## src/rtl/tipi_link_responder_if.sv

```systemverilog
// Host register port of the TIPI link responder.
// Data bytes are numbered TI-style: bit 0 is the MSB.
interface tipi_link_responder_if;
    logic [2:0] adr;
    logic       cs;
    logic       we;
    logic [0:7] d;
    logic [0:7] q;

    modport master (output adr, cs, we, d, input q);
    modport slave  (input adr, cs, we, d, output q);
endinterface

```

## src/rtl/tipi_link_responder.sv

```systemverilog
// Pi-side responder of the TIPI serial link.
// It sources the TC/TD bytes the initiator reads and captures the RC/RD bytes
// the initiator writes. A byte-wide host port exposes both pairs plus status.
// All link activity is keyed to rising edges of the synchronized tclk.
module tipi_link_responder (
    input  logic                        clk,
    input  logic                        reset,
    input  logic                        enable,
    tipi_link_responder_if.slave        host,
    input  logic                        tclk,
    input  logic                        rt,
    input  logic                        le,
    input  logic                        dc,
    input  logic                        dout,
    output logic                        din,
    output logic                        treset
);

    localparam logic [2:0] ADR_TC     = 3'd0;
    localparam logic [2:0] ADR_TD     = 3'd1;
    localparam logic [2:0] ADR_RC     = 3'd2;
    localparam logic [2:0] ADR_RD     = 3'd3;
    localparam logic [2:0] ADR_STATUS = 3'd4;

    // Synchronizer layout: {tclk, rt, le, dc, dout}
    logic [4:0] sync1_q, sync1_d, sync2_q, sync2_d;
    logic       tclk_prev_q, tclk_prev_d;
    logic       rt_prev_q, rt_prev_d;
    logic [3:0] count_q, count_d;
    logic [7:0] frame_q, frame_d;
    logic       tx_dc_q, tx_dc_d;
    logic [7:0] shift_q, shift_d;
    logic       din_q, din_d;
    logic [7:0] tc_q, tc_d, td_q, td_d, rc_q, rc_d, rd_q, rd_d;
    // flags: {rc_new, rd_new, tc_sent, td_sent}
    logic [3:0] flags_q, flags_d;
    logic       treset_q, treset_d;

    logic       s_tclk, s_rt, s_le, s_dc, s_dout;
    logic       rise;
    logic [3:0] cnt;
    logic [3:0] flag_set, flag_clr;
    logic       host_wr;
    logic [7:0] wdat;
    logic [7:0] rdat;

    assign s_tclk  = sync2_q[4];
    assign s_rt    = sync2_q[3];
    assign s_le    = sync2_q[2];
    assign s_dc    = sync2_q[1];
    assign s_dout  = sync2_q[0];
    assign rise    = s_tclk & ~tclk_prev_q;
    assign host_wr = host.cs & host.we;
    assign wdat    = host.d;

    // Two-stage synchronizer for all asynchronous link lines
    always_comb begin
        sync1_d     = {tclk, rt, le, dc, dout};
        sync2_d     = sync1_q;
        tclk_prev_d = s_tclk;
    end

    // Link engine: one step per synchronized tclk rise
    always_comb begin
        rt_prev_d = rt_prev_q;
        count_d   = count_q;
        frame_d   = frame_q;
        tx_dc_d   = tx_dc_q;
        shift_d   = shift_q;
        din_d     = din_q;
        rc_d      = rc_q;
        rd_d      = rd_q;
        flag_set  = 4'b0000;
        cnt       = count_q;
        if (!enable) begin
            count_d = 4'd0;
            din_d   = 1'b0;
        end else if (rise) begin
            rt_prev_d = s_rt;
            // A direction change drops any partial byte before this edge is used
            cnt = (s_rt != rt_prev_q) ? 4'd0 : count_q;
            if (s_rt) begin
                if (s_le) begin
                    frame_d = s_dc ? td_q : tc_q;
                    tx_dc_d = s_dc;
                    count_d = 4'd0;
                    din_d   = 1'b0;
                    // le rises on both ack and retry, so this only marks completion
                    if (cnt == 4'd9) begin
                        if (tx_dc_q) flag_set[0] = 1'b1;
                        else         flag_set[1] = 1'b1;
                    end
                end else if (cnt < 4'd8) begin
                    din_d   = frame_q[3'd7 - cnt[2:0]];
                    count_d = cnt + 4'd1;
                end else if (cnt == 4'd8) begin
                    din_d   = ^frame_q;
                    count_d = 4'd9;
                end else begin
                    count_d = cnt;
                end
            end else begin
                if (!s_le) begin
                    if (cnt < 4'd8) begin
                        shift_d = {shift_q[6:0], s_dout};
                        count_d = cnt + 4'd1;
                        if (cnt == 4'd7) din_d = ^{shift_q[6:0], s_dout};
                    end else begin
                        // Initiator is resending after a parity reject
                        shift_d = {7'b0000000, s_dout};
                        count_d = 4'd1;
                    end
                end else begin
                    if (cnt == 4'd8) begin
                        if (s_dc) begin
                            rd_d        = shift_q;
                            flag_set[2] = 1'b1;
                        end else begin
                            rc_d        = shift_q;
                            flag_set[3] = 1'b1;
                        end
                    end
                    count_d = 4'd0;
                end
            end
        end
    end

    // Host register writes; a flag set beats a simultaneous w1c
    always_comb begin
        tc_d     = tc_q;
        td_d     = td_q;
        treset_d = treset_q;
        flag_clr = 4'b0000;
        if (host_wr) begin
            case (host.adr)
                ADR_TC:     tc_d = wdat;
                ADR_TD:     td_d = wdat;
                ADR_STATUS: begin
                    flag_clr = wdat[7:4];
                    treset_d = wdat[3];
                end
                default: ;
            endcase
        end
        flags_d = (flags_q & ~flag_clr) | flag_set;
    end

    // Host read mux, combinational from address
    always_comb begin
        rdat = 8'h00;
        case (host.adr)
            ADR_TC:     rdat = tc_q;
            ADR_TD:     rdat = td_q;
            ADR_RC:     rdat = rc_q;
            ADR_RD:     rdat = rd_q;
            ADR_STATUS: rdat = {flags_q, treset_q, 3'b000};
            default:    rdat = 8'h00;
        endcase
    end

    assign host.q = rdat;
    assign din    = din_q;
    assign treset = treset_q;

    // State registers with asynchronous reset
    always_ff @(posedge clk or posedge reset) begin
        if (reset) begin
            sync1_q     <= 5'd0;
            sync2_q     <= 5'd0;
            tclk_prev_q <= 1'b0;
            rt_prev_q   <= 1'b0;
            count_q     <= 4'd0;
            frame_q     <= 8'h00;
            tx_dc_q     <= 1'b0;
            shift_q     <= 8'h00;
            din_q       <= 1'b0;
            tc_q        <= 8'h00;
            td_q        <= 8'h00;
            rc_q        <= 8'h00;
            rd_q        <= 8'h00;
            flags_q     <= 4'b0000;
            treset_q    <= 1'b0;
        end else begin
            sync1_q     <= sync1_d;
            sync2_q     <= sync2_d;
            tclk_prev_q <= tclk_prev_d;
            rt_prev_q   <= rt_prev_d;
            count_q     <= count_d;
            frame_q     <= frame_d;
            tx_dc_q     <= tx_dc_d;
            shift_q     <= shift_d;
            din_q       <= din_d;
            tc_q        <= tc_d;
            td_q        <= td_d;
            rc_q        <= rc_d;
            rd_q        <= rd_d;
            flags_q     <= flags_d;
            treset_q    <= treset_d;
        end
    end

endmodule

```

## src/flat_wrapper.sv

```systemverilog
// flat-port wrapper written by rule: the top's interface ports become plain ports
module tipi_link_responder_flat 
  (clk, reset, enable, tclk, rt, le, dc, dout, din, treset, host_adr, host_cs, host_we, host_d, host_q);
  tipi_link_responder_if host_i ();
  input  logic clk;
  input  logic reset;
  input  logic enable;
  input  logic tclk;
  input  logic rt;
  input  logic le;
  input  logic dc;
  input  logic dout;
  output logic din;
  output logic treset;
  input wire logic [$bits(host_i.adr)-1:0] host_adr;
  input wire logic [$bits(host_i.cs)-1:0] host_cs;
  input wire logic [$bits(host_i.we)-1:0] host_we;
  input wire logic [$bits(host_i.d)-1:0] host_d;
  output wire logic [$bits(host_i.q)-1:0] host_q;
  assign host_i.adr = host_adr;
  assign host_i.cs = host_cs;
  assign host_i.we = host_we;
  assign host_i.d = host_d;
  assign host_q = host_i.q;
  tipi_link_responder u_core (.clk(clk), .reset(reset), .enable(enable), .host(host_i), .tclk(tclk), .rt(rt), .le(le), .dc(dc), .dout(dout), .din(din), .treset(treset));
endmodule
```

## config.mk

```make
export PLATFORM = ihp-sg13g2
export DESIGN_NAME = tipi_link_responder_flat
export DESIGN_NICKNAME = d
export VERILOG_FILES = /design/src/rtl/tipi_link_responder_if.sv /design/src/rtl/tipi_link_responder.sv /design/src/flat_wrapper.sv
export SDC_FILE = /design/constraint.sdc
export NUM_CORES = 1
export LEC_CHECK = 0
export BUFFER_PORTS_ARGS = -buffer_cell sg13g2_buf_4
export CAP_MARGIN = 20
export CORE_ASPECT_RATIO = 1.4
export CORE_MARGIN = 25
export CORE_UTILIZATION = 55
export DETAILED_ROUTE_END_ITERATION = 12
export HOLD_SLACK_MARGIN = 0.03
export PLACE_DENSITY = 0.77
export SLEW_MARGIN = 20
export SYNTH_ARGS = -nofsm -noshare
export SYNTH_HDL_FRONTEND = slang
export SYNTH_SLANG_ARGS = --single-unit
```

## constraint.sdc

```tcl
create_clock -name clk -period 2.4 [get_ports clk]
set_input_delay 0.6 -clock clk [delete_from_list [all_inputs] [get_ports clk]]
set_output_delay 0.6 -clock clk [all_outputs]
set_load 0.005 [all_outputs]
```

==> Word level (Yosys, flattened, before mapping) <==
Index checks and enable logic that the tools add are counted.
{ "word_totals": {"regBits": 71, "in_bits": 21, "output_inout_bits": 10, "word_cells": 90} }
{ "op_classes": {"add_sub_neg": 2, "order_cmp": 2, "eq_ne": 13, "muxes": 37, "bitwise": 9, "reduce_logical": 12} }
{ "op_table": {"columns": ["cell", "n"], "rows": [
  ["$mux W4", 13],
  ["$pmux W8 S5", 1],
  ["$mux W8", 2],
  ["$reduce_xor A8 Y1", 2],
  ["$mux W1", 14],
  ["$mux W2", 6],
  ["$reduce_and A6 Y1", 2],
  ["$eq A4 B4 Y1 const B", 2],
  ["$reduce_and A2 Y1", 4],
  ["$reduce_and A4 Y1", 2],
  ["$eq A3 B2 Y1 const B", 2],
  ["$ne A3 B1 Y1 const B", 2],
  ["$reduce_and A5 Y1", 1],
  ["$add A4 B1 Y4 const B", 1],
  ["$and A4 B4 Y4", 1],
  ["$eq A4 B3 Y1 const B", 1],
  ["$lt A3 B4 Y1 const B", 1],
  ["$lt A4 B4 Y1 const B", 1],
  ["$ne A4 B1 Y1 const B", 1],
  ["$not A1 Y1", 4],
  ["$not A4 Y4", 1],
  ["$or A4 B4 Y4", 1],
  ["$bmux W1 S3", 1],
  ["$eq A3 B1 Y1 const B", 1],
  ["other kinds (7)", 8]
]} }

==> Depth between registers and ports, before layout <==
Gate-level depths: netlist of the first run.
{ "logic_depth": {"depth_word": 10, "mapped_depth": 7, "depth_no_buf": 6} }

==> Worst setup path before layout of the first run <==
No wires, ideal clock.
{ "synth_timing": {"path_kind": "input port to output port", "start": "in host_adr[2]", "end": "out host_q[5]", "arrival_ps": 1233, "required_ps": 1800, "path_slack_ps": 567, "path_stages": 5, "n_path_buf": 2, "path_cell_list": "buf_1 buf_1 mux2_1 a22oi_1 o21ai_1"} }
{ "synth_between": {"elab_chain_cells": 2, "elab_cells_between_ends": 6, "classes_between": "4 x eq/ne; 1 x mux; 1 x reduce/logical"} }
{ "synth_lines": {"columns": ["element", "line", "rtl"], "rows": [
  ["start, declared", "flat_wrapper.sv:15", "input wire logic [$bits(host_i.adr)-1:0] host_adr;"],
  ["$eq A3 B3 Y1 (tied with other cells)", "tipi_link_responder.sv:152", "case (host.adr)"],
  ["$pmux W8 S5 (*)", "tipi_link_responder.sv:152", null],
  ["end, declared", "flat_wrapper.sv:19", "output wire logic [$bits(host_i.q)-1:0] host_q;"]
]} }
Every way passes the cells marked *; elsewhere a longest branch is shown, timed or not.

==> Worst setup path in the final report of the first run <==
{ "layout_timing": {"start": "in host_adr[2]", "end": "out host_q[7]"} }
The elaborated chain is that of the path after synthesis.

==> results of run 1 <==
[worst reg2reg max path, delay by kind of cell (launching register included)]
family | cells | stage delay [ns]
and+or+nand+nor | 4 | 0.62
buffers and inverters | 1 | 0.25
xor gates and xnor gates | 1 | 0.25
muxes | 1 | 0.22
DFF | 1 | 0.27
[synth_stat cells]
| cell type | instances |
|---|---|
| mux4_1 | 4 |
| nand4_1 | 2 |
| or2_1 | 1 |
| a221oi_1 | 1 |
| dfrbpq_1 | 71 |
| nor2_1 | 17 |
| nor3_2 | 2 |
| a21oi_1 | 21 |
| nand2_1 | 11 |
| o21ai_1 | 20 |
| and3_1 | 1 |
| buf_8 | 2 |
| and4_1 | 2 |
| and2_1 | 4 |
| nor3_1 | 2 |
| nand3b_1 | 4 |
| xor2_1 | 2 |
| nor2b_1 | 19 |
| buf_2 | 3 |
| nand3_1 | 6 |
| xnor2_1 | 13 |
| a22oi_1 | 14 |
| inv_1 | 15 |
| or3_1 | 1 |
| mux2_1 | 45 |
| buf_1 | 10 |
| nand2b_1 | 6 |
| nor2b_2 | 1 |
[power breakdown]
group	internal, µW	switching (µW)	total (µW)
Combinational	188	137	325
Sequential	1760	80.6	1840
Clock	513	314	826
[area by class of cell]
| cell class | count | area, µm² |
|---|---|---|
| Clock buffer | 17 | 392 |
| Multi-Input combinational cell | 199 | 2450 |
| Sequential cell | 71 | 3480 |
| Clock inverter | 9 | 49.0 |
| Fill cell | 503 | 3660 |
| Inverter | 15 | 81.6 |
| Timing Repair Buffer | 58 | 639 |
[per-stage QoR]
stage	power [µW]	hold slack, ns	cells	utilization, %	instance area (µm²)
after floorplan	2060	0.184	300	-	6150
after global placement	2180	0.185	343	61.9	6640
after detailed placement	2180	0.184	343	61.9	6640
after CTS	3020	0.193	369	66.0	7090
after global routing	3110	0.195	369	66.0	7090
final	2990	0.193	369	66.0	7090
[state kept, by name, indices dropped and copies added (netlist names), 5 cells and up]
| register | flops |
|---|---|
| u_core.tc_q | 8 |
| u_core.sync1_q | 5 |
| u_core.rd_q | 8 |
| u_core.rc_q | 8 |
| u_core.td_q | 8 |
| u_core.sync2_q | 5 |
| u_core.shift_q | 8 |
| u_core.frame_q | 8 |
[metal layers]
metal	track usage [%]	up-vias	part of all wire (%)
Metal3	8.99	41	40
Metal4	0	0	1.9
Metal1	-	1248	-
Metal5	0	-	0
Metal2	17.0	1064	58
[worst min path at each step]
stage,from,to,slack [ns]
after floorplan,u_core.sync1_q[0],u_core.sync2_q[0],0.18
after global placement,u_core.sync1_q[1],u_core.sync2_q[1],0.18
after detailed placement,u_core.sync1_q[0],u_core.sync2_q[0],0.18
after CTS,u_core.sync1_q[0],u_core.sync2_q[0],0.19
after global routing,u_core.sync1_q[3],u_core.sync2_q[3],0.19
final,u_core.sync1_q[0],u_core.sync2_q[0],0.19
[cell families (layout without fill, tap and decap cells)]
| group | after synthesis | after routing | synth area share [%] |
|---|---|---|---|
| compound gates | 56 | 56 | 8.75 |
| mux | 49 | 49 | 15.7 |
| flops | 71 | 71 | 56.5 |
| buf+inv | 30 | 99 | 3.72 |
| simple gates | 79 | 79 | 11.7 |
| xor+xnor | 15 | 15 | 3.54 |
==> results.toml, run 1 <==
[detailed_routing]
wl_per_cell_um = 28.3
drc_errors = 0
dr_wl_metal4_um = 198
vias = 2353
metal2Wirelength_mm = 6.04
wl_metal3_mm = 4.20
final_antenna_net_count = 0
dr.first_iter.drc_count = 196
routed_wl_mm = 10.4
drt-pass1-iter-count = 5
routed_via_density = 6.38

[cts]
cts.sinks = 71
cts_buffer_depth = 2
h-tree-depth = 4
hold_buffers = 0
clk_latency_ns = 0.33
numCtsBuffers = 17
path_clk_slew_ns = 0.03
cts_tree = "built"
root_buffer = "buf_4"
cts_resized = 0
cts_setup_buffers = 0

[setup_path]
startpoint_type = "input port"
cp_common_cell = "buf_4"
critical_path_buf_inv_count = 3
path_cells = "buf_4 > buf_1 > nor2b_1 > a22oi_1 > o21ai_1 > buf_4"
critPathMaxFanout = 6
rrSetupSlack_ns = 0.67
r2r-end = "u_core.rc_q[3]"
arrival_ns = 1.41
r2r_cells = 7
cpLargestDelayFamily = "buffers and inverters"
crit_end = "host_q[7]"
critPathMaxStageDelay_ns = 0.21
critPathRequiredTime_ns = 1.80
startpoint = "host_adr[2]"
r2r_start = "u_core.sync2_q[3]"
crit_slowest_cell = "nor2b_1"
cp.depth = 6
crit_type = "input port to output pin"
critical_path.endpoint_type = "output pin"

[yosys]
synth_top_area_cell = "dfrbpq_1"
ys.warnings.count = 1
synthesis.area_mm2 = 0.00615
synthDistinctLibCells = 28
netlist_instances = 300
synth_seq_cells = 71
seq_area_frac_synth_pct = 56.5
synth_area_leaders = "dfrbpq_1 (57%), mux2_1 (13%), a21oi_1 (3.1%)"
avgSynthCellArea_um2 = 20.5
synth_nets = 321
synth.top_cell.area_share_pct = 56.5

[power]
leakage_uw = 0.276
powerDensity_mw_per_mm2 = 423
ir_drop_mv = 3.77

[global_route]
grt_pass1_vias = 2508
grt-ovfl-total = 0
grt_pass1_wl_mm = 16.7
grt.total_usage_pct = 6.27
grt_max_degree = 17
antenna_found_initial = 0

[cells_and_area]
area_growth_pct = 15.2
num_antenna_cells = 0
final_cell_mix = "dfrbpq_1 (71), mux2_1 (45), buf_4 (31)"
mostFrequentLayoutCell = "dfrbpq_1"
fin_nets = 383
drive_above_1_share_pct = 13.6

[worst_hold_path]
hold_class = "register to register"
hold_path_depth = 0

[floorplan]
num_io_pins = 31
rows = 32
initial_core_util_pct = 57.3
num_tap_cells = 0
core_mm2 = 0.0107
dieHeight_um = 175
die_w_um = 139
die-area_mm2 = 0.0244

[timing]
setup_viol_count_final = 0
hold_viol_final = 0
layout_setup_ws_ns = 0.394
max_slew_margin_pct = 82.8
rsz0062_at_grt = "no"
fin_crit_ns = 2.01
finalSetupTns_ns = 0
drv_fanout = 1
clock_skew_ns = 0.00441
slew_violations = 0
worstMarginPinSlew_ns = 0.430
clock.fmax_ghz = 0.499
fin_crit_sh_pct = 83.6

[outcome]
violations = "fanout limit"
status = "finished with violations"

[place]
dp_hpwl_mm = 8.15
port-buffer-count = 30
routabilityCongestion = 0.485
dp_slack_ns = 0.417

[flow_run]
max-cap-violations = 0
(Power assumes the default switching activity.)
==> run 2, diff against run 1 <==
- clock period: 2.4 -> 1.9 ns (I/O delays scaled with it)
==> results.toml, run 2 (synthesized netlist as in run 1, its figures left out) <==
[outcome]
status = "finished with violations"
violations = "fanout limit"

[global_route]
grt_max_degree = 17
grt_pass1_wl_mm = 16.9
antenna_found_initial = 0
grt-ovfl-total = 0
grt_pass1_vias = 2484
grt.total_usage_pct = 6.27

[power]
internal_power_uw = 3110
powerDensity_mw_per_mm2 = 534
p_total_uw = 3800
power_frac_clock_pct = 27.7
p_sw_share_pct = 18.1
ir_drop_mv = 7.19
leakage_uw = 0.274
combPwrFrac_pct = 11.2
p_seq_share_pct = 61.1
power_switching_uw = 688

[place]
dp.cells = 346
port-buffer-count = 30
routabilityCongestion = 0.483
dp_hpwl_mm = 8.10
dp_slack_ns = 0.155

[cells_and_area]
fin_nets = 386
final_cell_mix = "dfrbpq_1 (71), mux2_1 (45), buf_4 (31)"
num_antenna_cells = 0
drive_above_1_share_pct = 14.8
final_util_pct = 66.3
mostFrequentLayoutCell = "dfrbpq_1"
area_growth_pct = 15.7
final_cells = 372

[detailed_routing]
drt-pass1-iter-count = 4
final_antenna_net_count = 0
metal2Wirelength_mm = 6.00
drc_errors = 0
wl_per_cell_um = 27.9
routed_wl_mm = 10.4
wl_metal3_mm = 4.08
dr.first_iter.drc_count = 179
routed_via_density = 6.44
dr_wl_metal4_um = 293
vias = 2396

[setup_path]
crit_type = "input port to output pin"
critPathRequiredTime_ns = 1.42
r2r_start = "u_core.sync2_q[3]"
crit_slowest_cell = "nor2_1"
rrSetupSlack_ns = 0.42
startpoint_type = "input port"
r2r-end = "u_core.rc_q[7]"
critPathMaxFanout = 8
path_cells = "buf_4 > inv_1 > nor2_1 > a22oi_1 > o21ai_1 > buf_4"
cpLargestDelayFamily = "buffers and inverters"
critical_path.endpoint_type = "output pin"
cp_common_cell = "buf_4"
arrival_ns = 1.27
critPathMaxStageDelay_ns = 0.18
critical_path_buf_inv_count = 3
r2r_cells = 7

[timing]
fin_crit_sh_pct = 91.9
max_slew_margin_pct = 82.4
rsz0062_at_grt = "no"
setup_viol_count_final = 0
clock.fmax_ghz = 0.572
slew_violations = 0
layout_setup_ws_ns = 0.153
hold_viol_final = 0
fin_crit_ns = 1.75
drv_fanout = 1
finalSetupTns_ns = 0
clock_skew_ns = 0.00431
worstMarginPinSlew_ns = 0.442

[cts]
h-tree-depth = 4
clk_latency_ns = 0.33
cts.sinks = 71
hold_buffers = 0
path_clk_slew_ns = 0.03
root_buffer = "buf_4"
cts_buffer_depth = 2
cts_setup_buffers = 0
numCtsBuffers = 17
cts_tree = "built"
cts_resized = 0

[floorplan]
num_io_pins = 31
core_mm2 = 0.0107
die-area_mm2 = 0.0244
die_w_um = 139
initial_core_util_pct = 57.3
num_tap_cells = 0
dieHeight_um = 175
rows = 32

[worst_hold_path]
hold_start = "u_core.sync1_q[3]"
hold_class = "register to register"
hold_end = "u_core.sync2_q[3]"
hold_path_depth = 0

[flow_run]
max-cap-violations = 0
==> run 2: worst max path at each step <==
stage | slack (ns) | start | to | cells past startpoint
after CTS | 0.15 | host_adr[0] | host_q[4] | 6
after detailed placement | 0.15 | host_adr[0] | host_q[4] | 6
after global routing | 0.08 | host_adr[0] | host_q[3] | 6
after floorplan | 0.32 | host_adr[2] | host_q[5] | 5
final | 0.15 | host_adr[0] | host_q[3] | 6
after global placement | 0.18 | host_adr[0] | host_q[4] | 6
==> run 2: metal layers <==
metal | track usage (%) | share of wire (%) | up-vias
Metal1 | - | - | 1254
Metal2 | 17.1 | 58 | 1077
Metal3 | 8.83 | 39 | 63
Metal4 | 0.0926 | 2.8 | 2
Metal5 | 0 | 0.20 | -
==> run 2: power groups by stage <==
stage	clock [µW]	sequential, µW	combinational, µW
CTS	1070	2320	427
floorplan	0	2310	298
detailed placement	0	2340	423
global placement	0	2340	414
global route	1140	2340	467
finish	1050	2320	424
==> run 2: area by class of cell <==
cell class                      instances  area [µm²]
Fill cell                             501        3630
Sequential cell                        71        3480
Multi-Input combinational cell        199        2450
Timing Repair Buffer                   61         668
Clock buffer                           17         392
Inverter                               15        83.5
Clock inverter                          9        49.0
==> run 2: through the flow <==
| step | instance area, µm² | hold WS, ns |
|---|---|---|
| 2_1_floorplan | 6150 | 0.184 |
| 3_3_place_gp | 6680 | 0.184 |
| 3_5_place_dp | 6680 | 0.187 |
| 4_1_cts | 7120 | 0.196 |
| 5_1_grt | 7120 | 0.195 |
| 6_report | 7120 | 0.195 |
==> run 3, diff against run 2 <==
- ABC_AREA: unset -> 1
- REMOVE_ABC_BUFFERS: unset -> 1
==> results.toml, run 3 <==
[outcome]
status = "finished with violations"
violations = "fanout limit"

[global_route]
grt_pass1_wl_mm = 17.3
grt_max_degree = 17
grt-ovfl-total = 0
antenna_found_initial = 0
grt_pass1_vias = 2739
grt.total_usage_pct = 6.29

[setup_path]
crit_end = "host_q[0]"
critPathMaxStageDelay_ns = 0.18
crit_slowest_cell = "nor3_2"
r2r-end = "u_core.rd_q[7]"
cp_common_cell = "buf_4"
critPathMaxFanout = 6
arrival_ns = 1.19
critical_path.endpoint_type = "output pin"
crit_type = "input port to output pin"
critPathRequiredTime_ns = 1.42
startpoint = "host_adr[0]"
path_cells = "buf_4 > inv_1 > nor3_2 > buf_1 > a22oi_1 > nand2_1 > buf_4"
startpoint_type = "input port"
r2r_start = "u_core.sync2_q[3]"
rrSetupSlack_ns = 0.48
r2r_cells = 7

[place]
routabilityCongestion = 0.489
port-buffer-count = 30
dp_hpwl_mm = 8.28
dp.cells = 434
dp_slack_ns = 0.219

[yosys]
synth_commonest_cells = "nand2_1 (81), dfrbpq_1 (71), o21ai_1 (61), inv_1 (40), nor2_1 (30)"
synthDistinctLibCells = 23
seq_area_frac_synth_pct = 56.9
ys.warnings.count = 1
synth_area_leaders = "dfrbpq_1 (57%), nand2_1 (9.6%), o21ai_1 (9.0%)"
synth_seq_cells = 71
synth.top_cell.area_share_pct = 56.9
synthesis.area_mm2 = 0.00612
netlist_instances = 380
avgSynthCellArea_um2 = 16.1
yosys.cell_count.top_type = "nand2_1"
synthFlopType = "dfrbpq_1"
synth_top_area_cell = "dfrbpq_1"

[cells_and_area]
multi_input_area_mm2 = 0.00226
final_cells = 460
fin_nets = 474
mostFrequentLayoutCell = "nand2_1"
area_growth_pct = 16.4
regArea_mm2 = 0.00348
final_cell_mix = "nand2_1 (81), dfrbpq_1 (71), o21ai_1 (61)"
fillerInstances = 526
num_antenna_cells = 0
drive_above_1_share_pct = 12.0

[floorplan]
initial_core_util_pct = 57.3
num_tap_cells = 0
dieHeight_um = 175
die-area_mm2 = 0.0243
die_w_um = 139
rows = 32
num_io_pins = 31
core_mm2 = 0.0107

[cts]
cts_buffer_depth = 2
cts_tree = "built"
hold_buffers = 0
clk_latency_ns = 0.33
cts.sinks = 71
cts_resized = 0
numCtsBuffers = 17
cts_setup_buffers = 0
root_buffer = "buf_4"
h-tree-depth = 4
path_clk_slew_ns = 0.03

[detailed_routing]
wl_per_cell_um = 22.9
dr_wl_metal4_um = 373
dr.first_iter.drc_count = 174
wl_metal3_mm = 4.03
routed_wl_mm = 10.5
drc_errors = 0
final_antenna_net_count = 0
vias = 2743
metal2Wirelength_mm = 6.14
drt-pass1-iter-count = 4
routed_via_density = 5.96

[timing]
fin_crit_ns = 1.66
layout_setup_ws_ns = 0.239
worstMarginPinSlew_ns = 0.432
slew_violations = 0
clock_skew_ns = 0.00349
setup_viol_count_final = 0
drv_fanout = 1
hold_viol_final = 0
max_slew_margin_pct = 82.8
rsz0062_at_grt = "no"
fin_crit_sh_pct = 87.4
clock.fmax_ghz = 0.602

[flow_run]
max-cap-violations = 0

[power]
leakage_uw = 0.266
powerDensity_mw_per_mm2 = 523
ir_drop_mv = 4.38

[worst_hold_path]
hold_class = "register to register"
-- run 3: cell types whose count changed after synthesis, moves of 4 or more --
| cell | change |
|---|---|
| a21oi_1 | -4 |
| and2_1 | -4 |
| buf_1 | -4 |
| inv_1 | +25 |
| mux2_1 | -45 |
| mux4_1 | -4 |
| nand2_1 | +70 |
| nand3_1 | +6 |
| nand4_1 | +4 |
| nor2_1 | +13 |
| nor2b_1 | -15 |
| o21ai_1 | +41 |
-- run 3: kinds of logic after synthesis --
logic type | share of synthesized area (%)
AND/OR/NAND/NOR | 19.8
flip-flops | 56.9
XOR/XNOR | 3.32
buffers and inverters | 6.11
AO/OA/AOI/OAI | 13.9
-- run 3: how the worst min path moves through the flow --
stage / start / endpoint / slack (ns) / cells after the start
after floorplan: u_core.sync1_q[0] / u_core.sync2_q[0] / 0.18 / 0
after global placement: u_core.sync1_q[4] / u_core.sync2_q[4] / 0.19 / 0
after detailed placement: u_core.sync1_q[4] / u_core.sync2_q[4] / 0.19 / 0
after CTS: u_core.sync1_q[4] / u_core.sync2_q[4] / 0.19 / 0
after global routing: dc / u_core.sync1_q[1] / 0.19 / 1
final: u_core.sync1_q[4] / u_core.sync2_q[4] / 0.19 / 0
-- run 3: layer usage --
layer | global-route usage, % | up-vias | share of wire (%)
Metal3 | 8.78 | 67 | 38
Metal4 | 0.223 | 0 | 3.5
Metal1 | - | 1470 | -
Metal2 | 17.1 | 1206 | 58
Metal5 | 0 | - | 0
-- run 3: layout make-up --
cell class / count / area share [%]
Timing Repair Buffer: 64 / 9.86
Clock inverter: 9 / 0.688
Multi-Input combinational cell: 257 / 31.8
Inverter: 42 / 3.26
Clock buffer: 17 / 5.51
Sequential cell: 71 / 48.9
-- run 3: report_power, final --
group / switching [µW] / total (µW) / internal (µW)
combinational: 192 / 369 / 178
clock: 407 / 1060 / 648
sequential: 87.1 / 2300 / 2210
-- run 3: worst max-delay path, delay by kind of cell --
kind	cells	cell delay, ns
compound gates	1	0.08
buf+inv	4	0.39
simple gates	2	0.24
-- run 3: metrics by stage --
stage	power, µW	setup TNS [ns]	hold WS [ns]	cell area (µm²)	utilization (%)
floorplan	2550	-1.46	0.184	5970	-
global placement	2680	0	0.185	6680	62.5
detailed placement	2690	0	0.185	6680	62.5
CTS	3750	0	0.195	7120	66.6
global route	3860	0	0.193	7120	66.6
finish	3720	0	0.193	7120	66.6
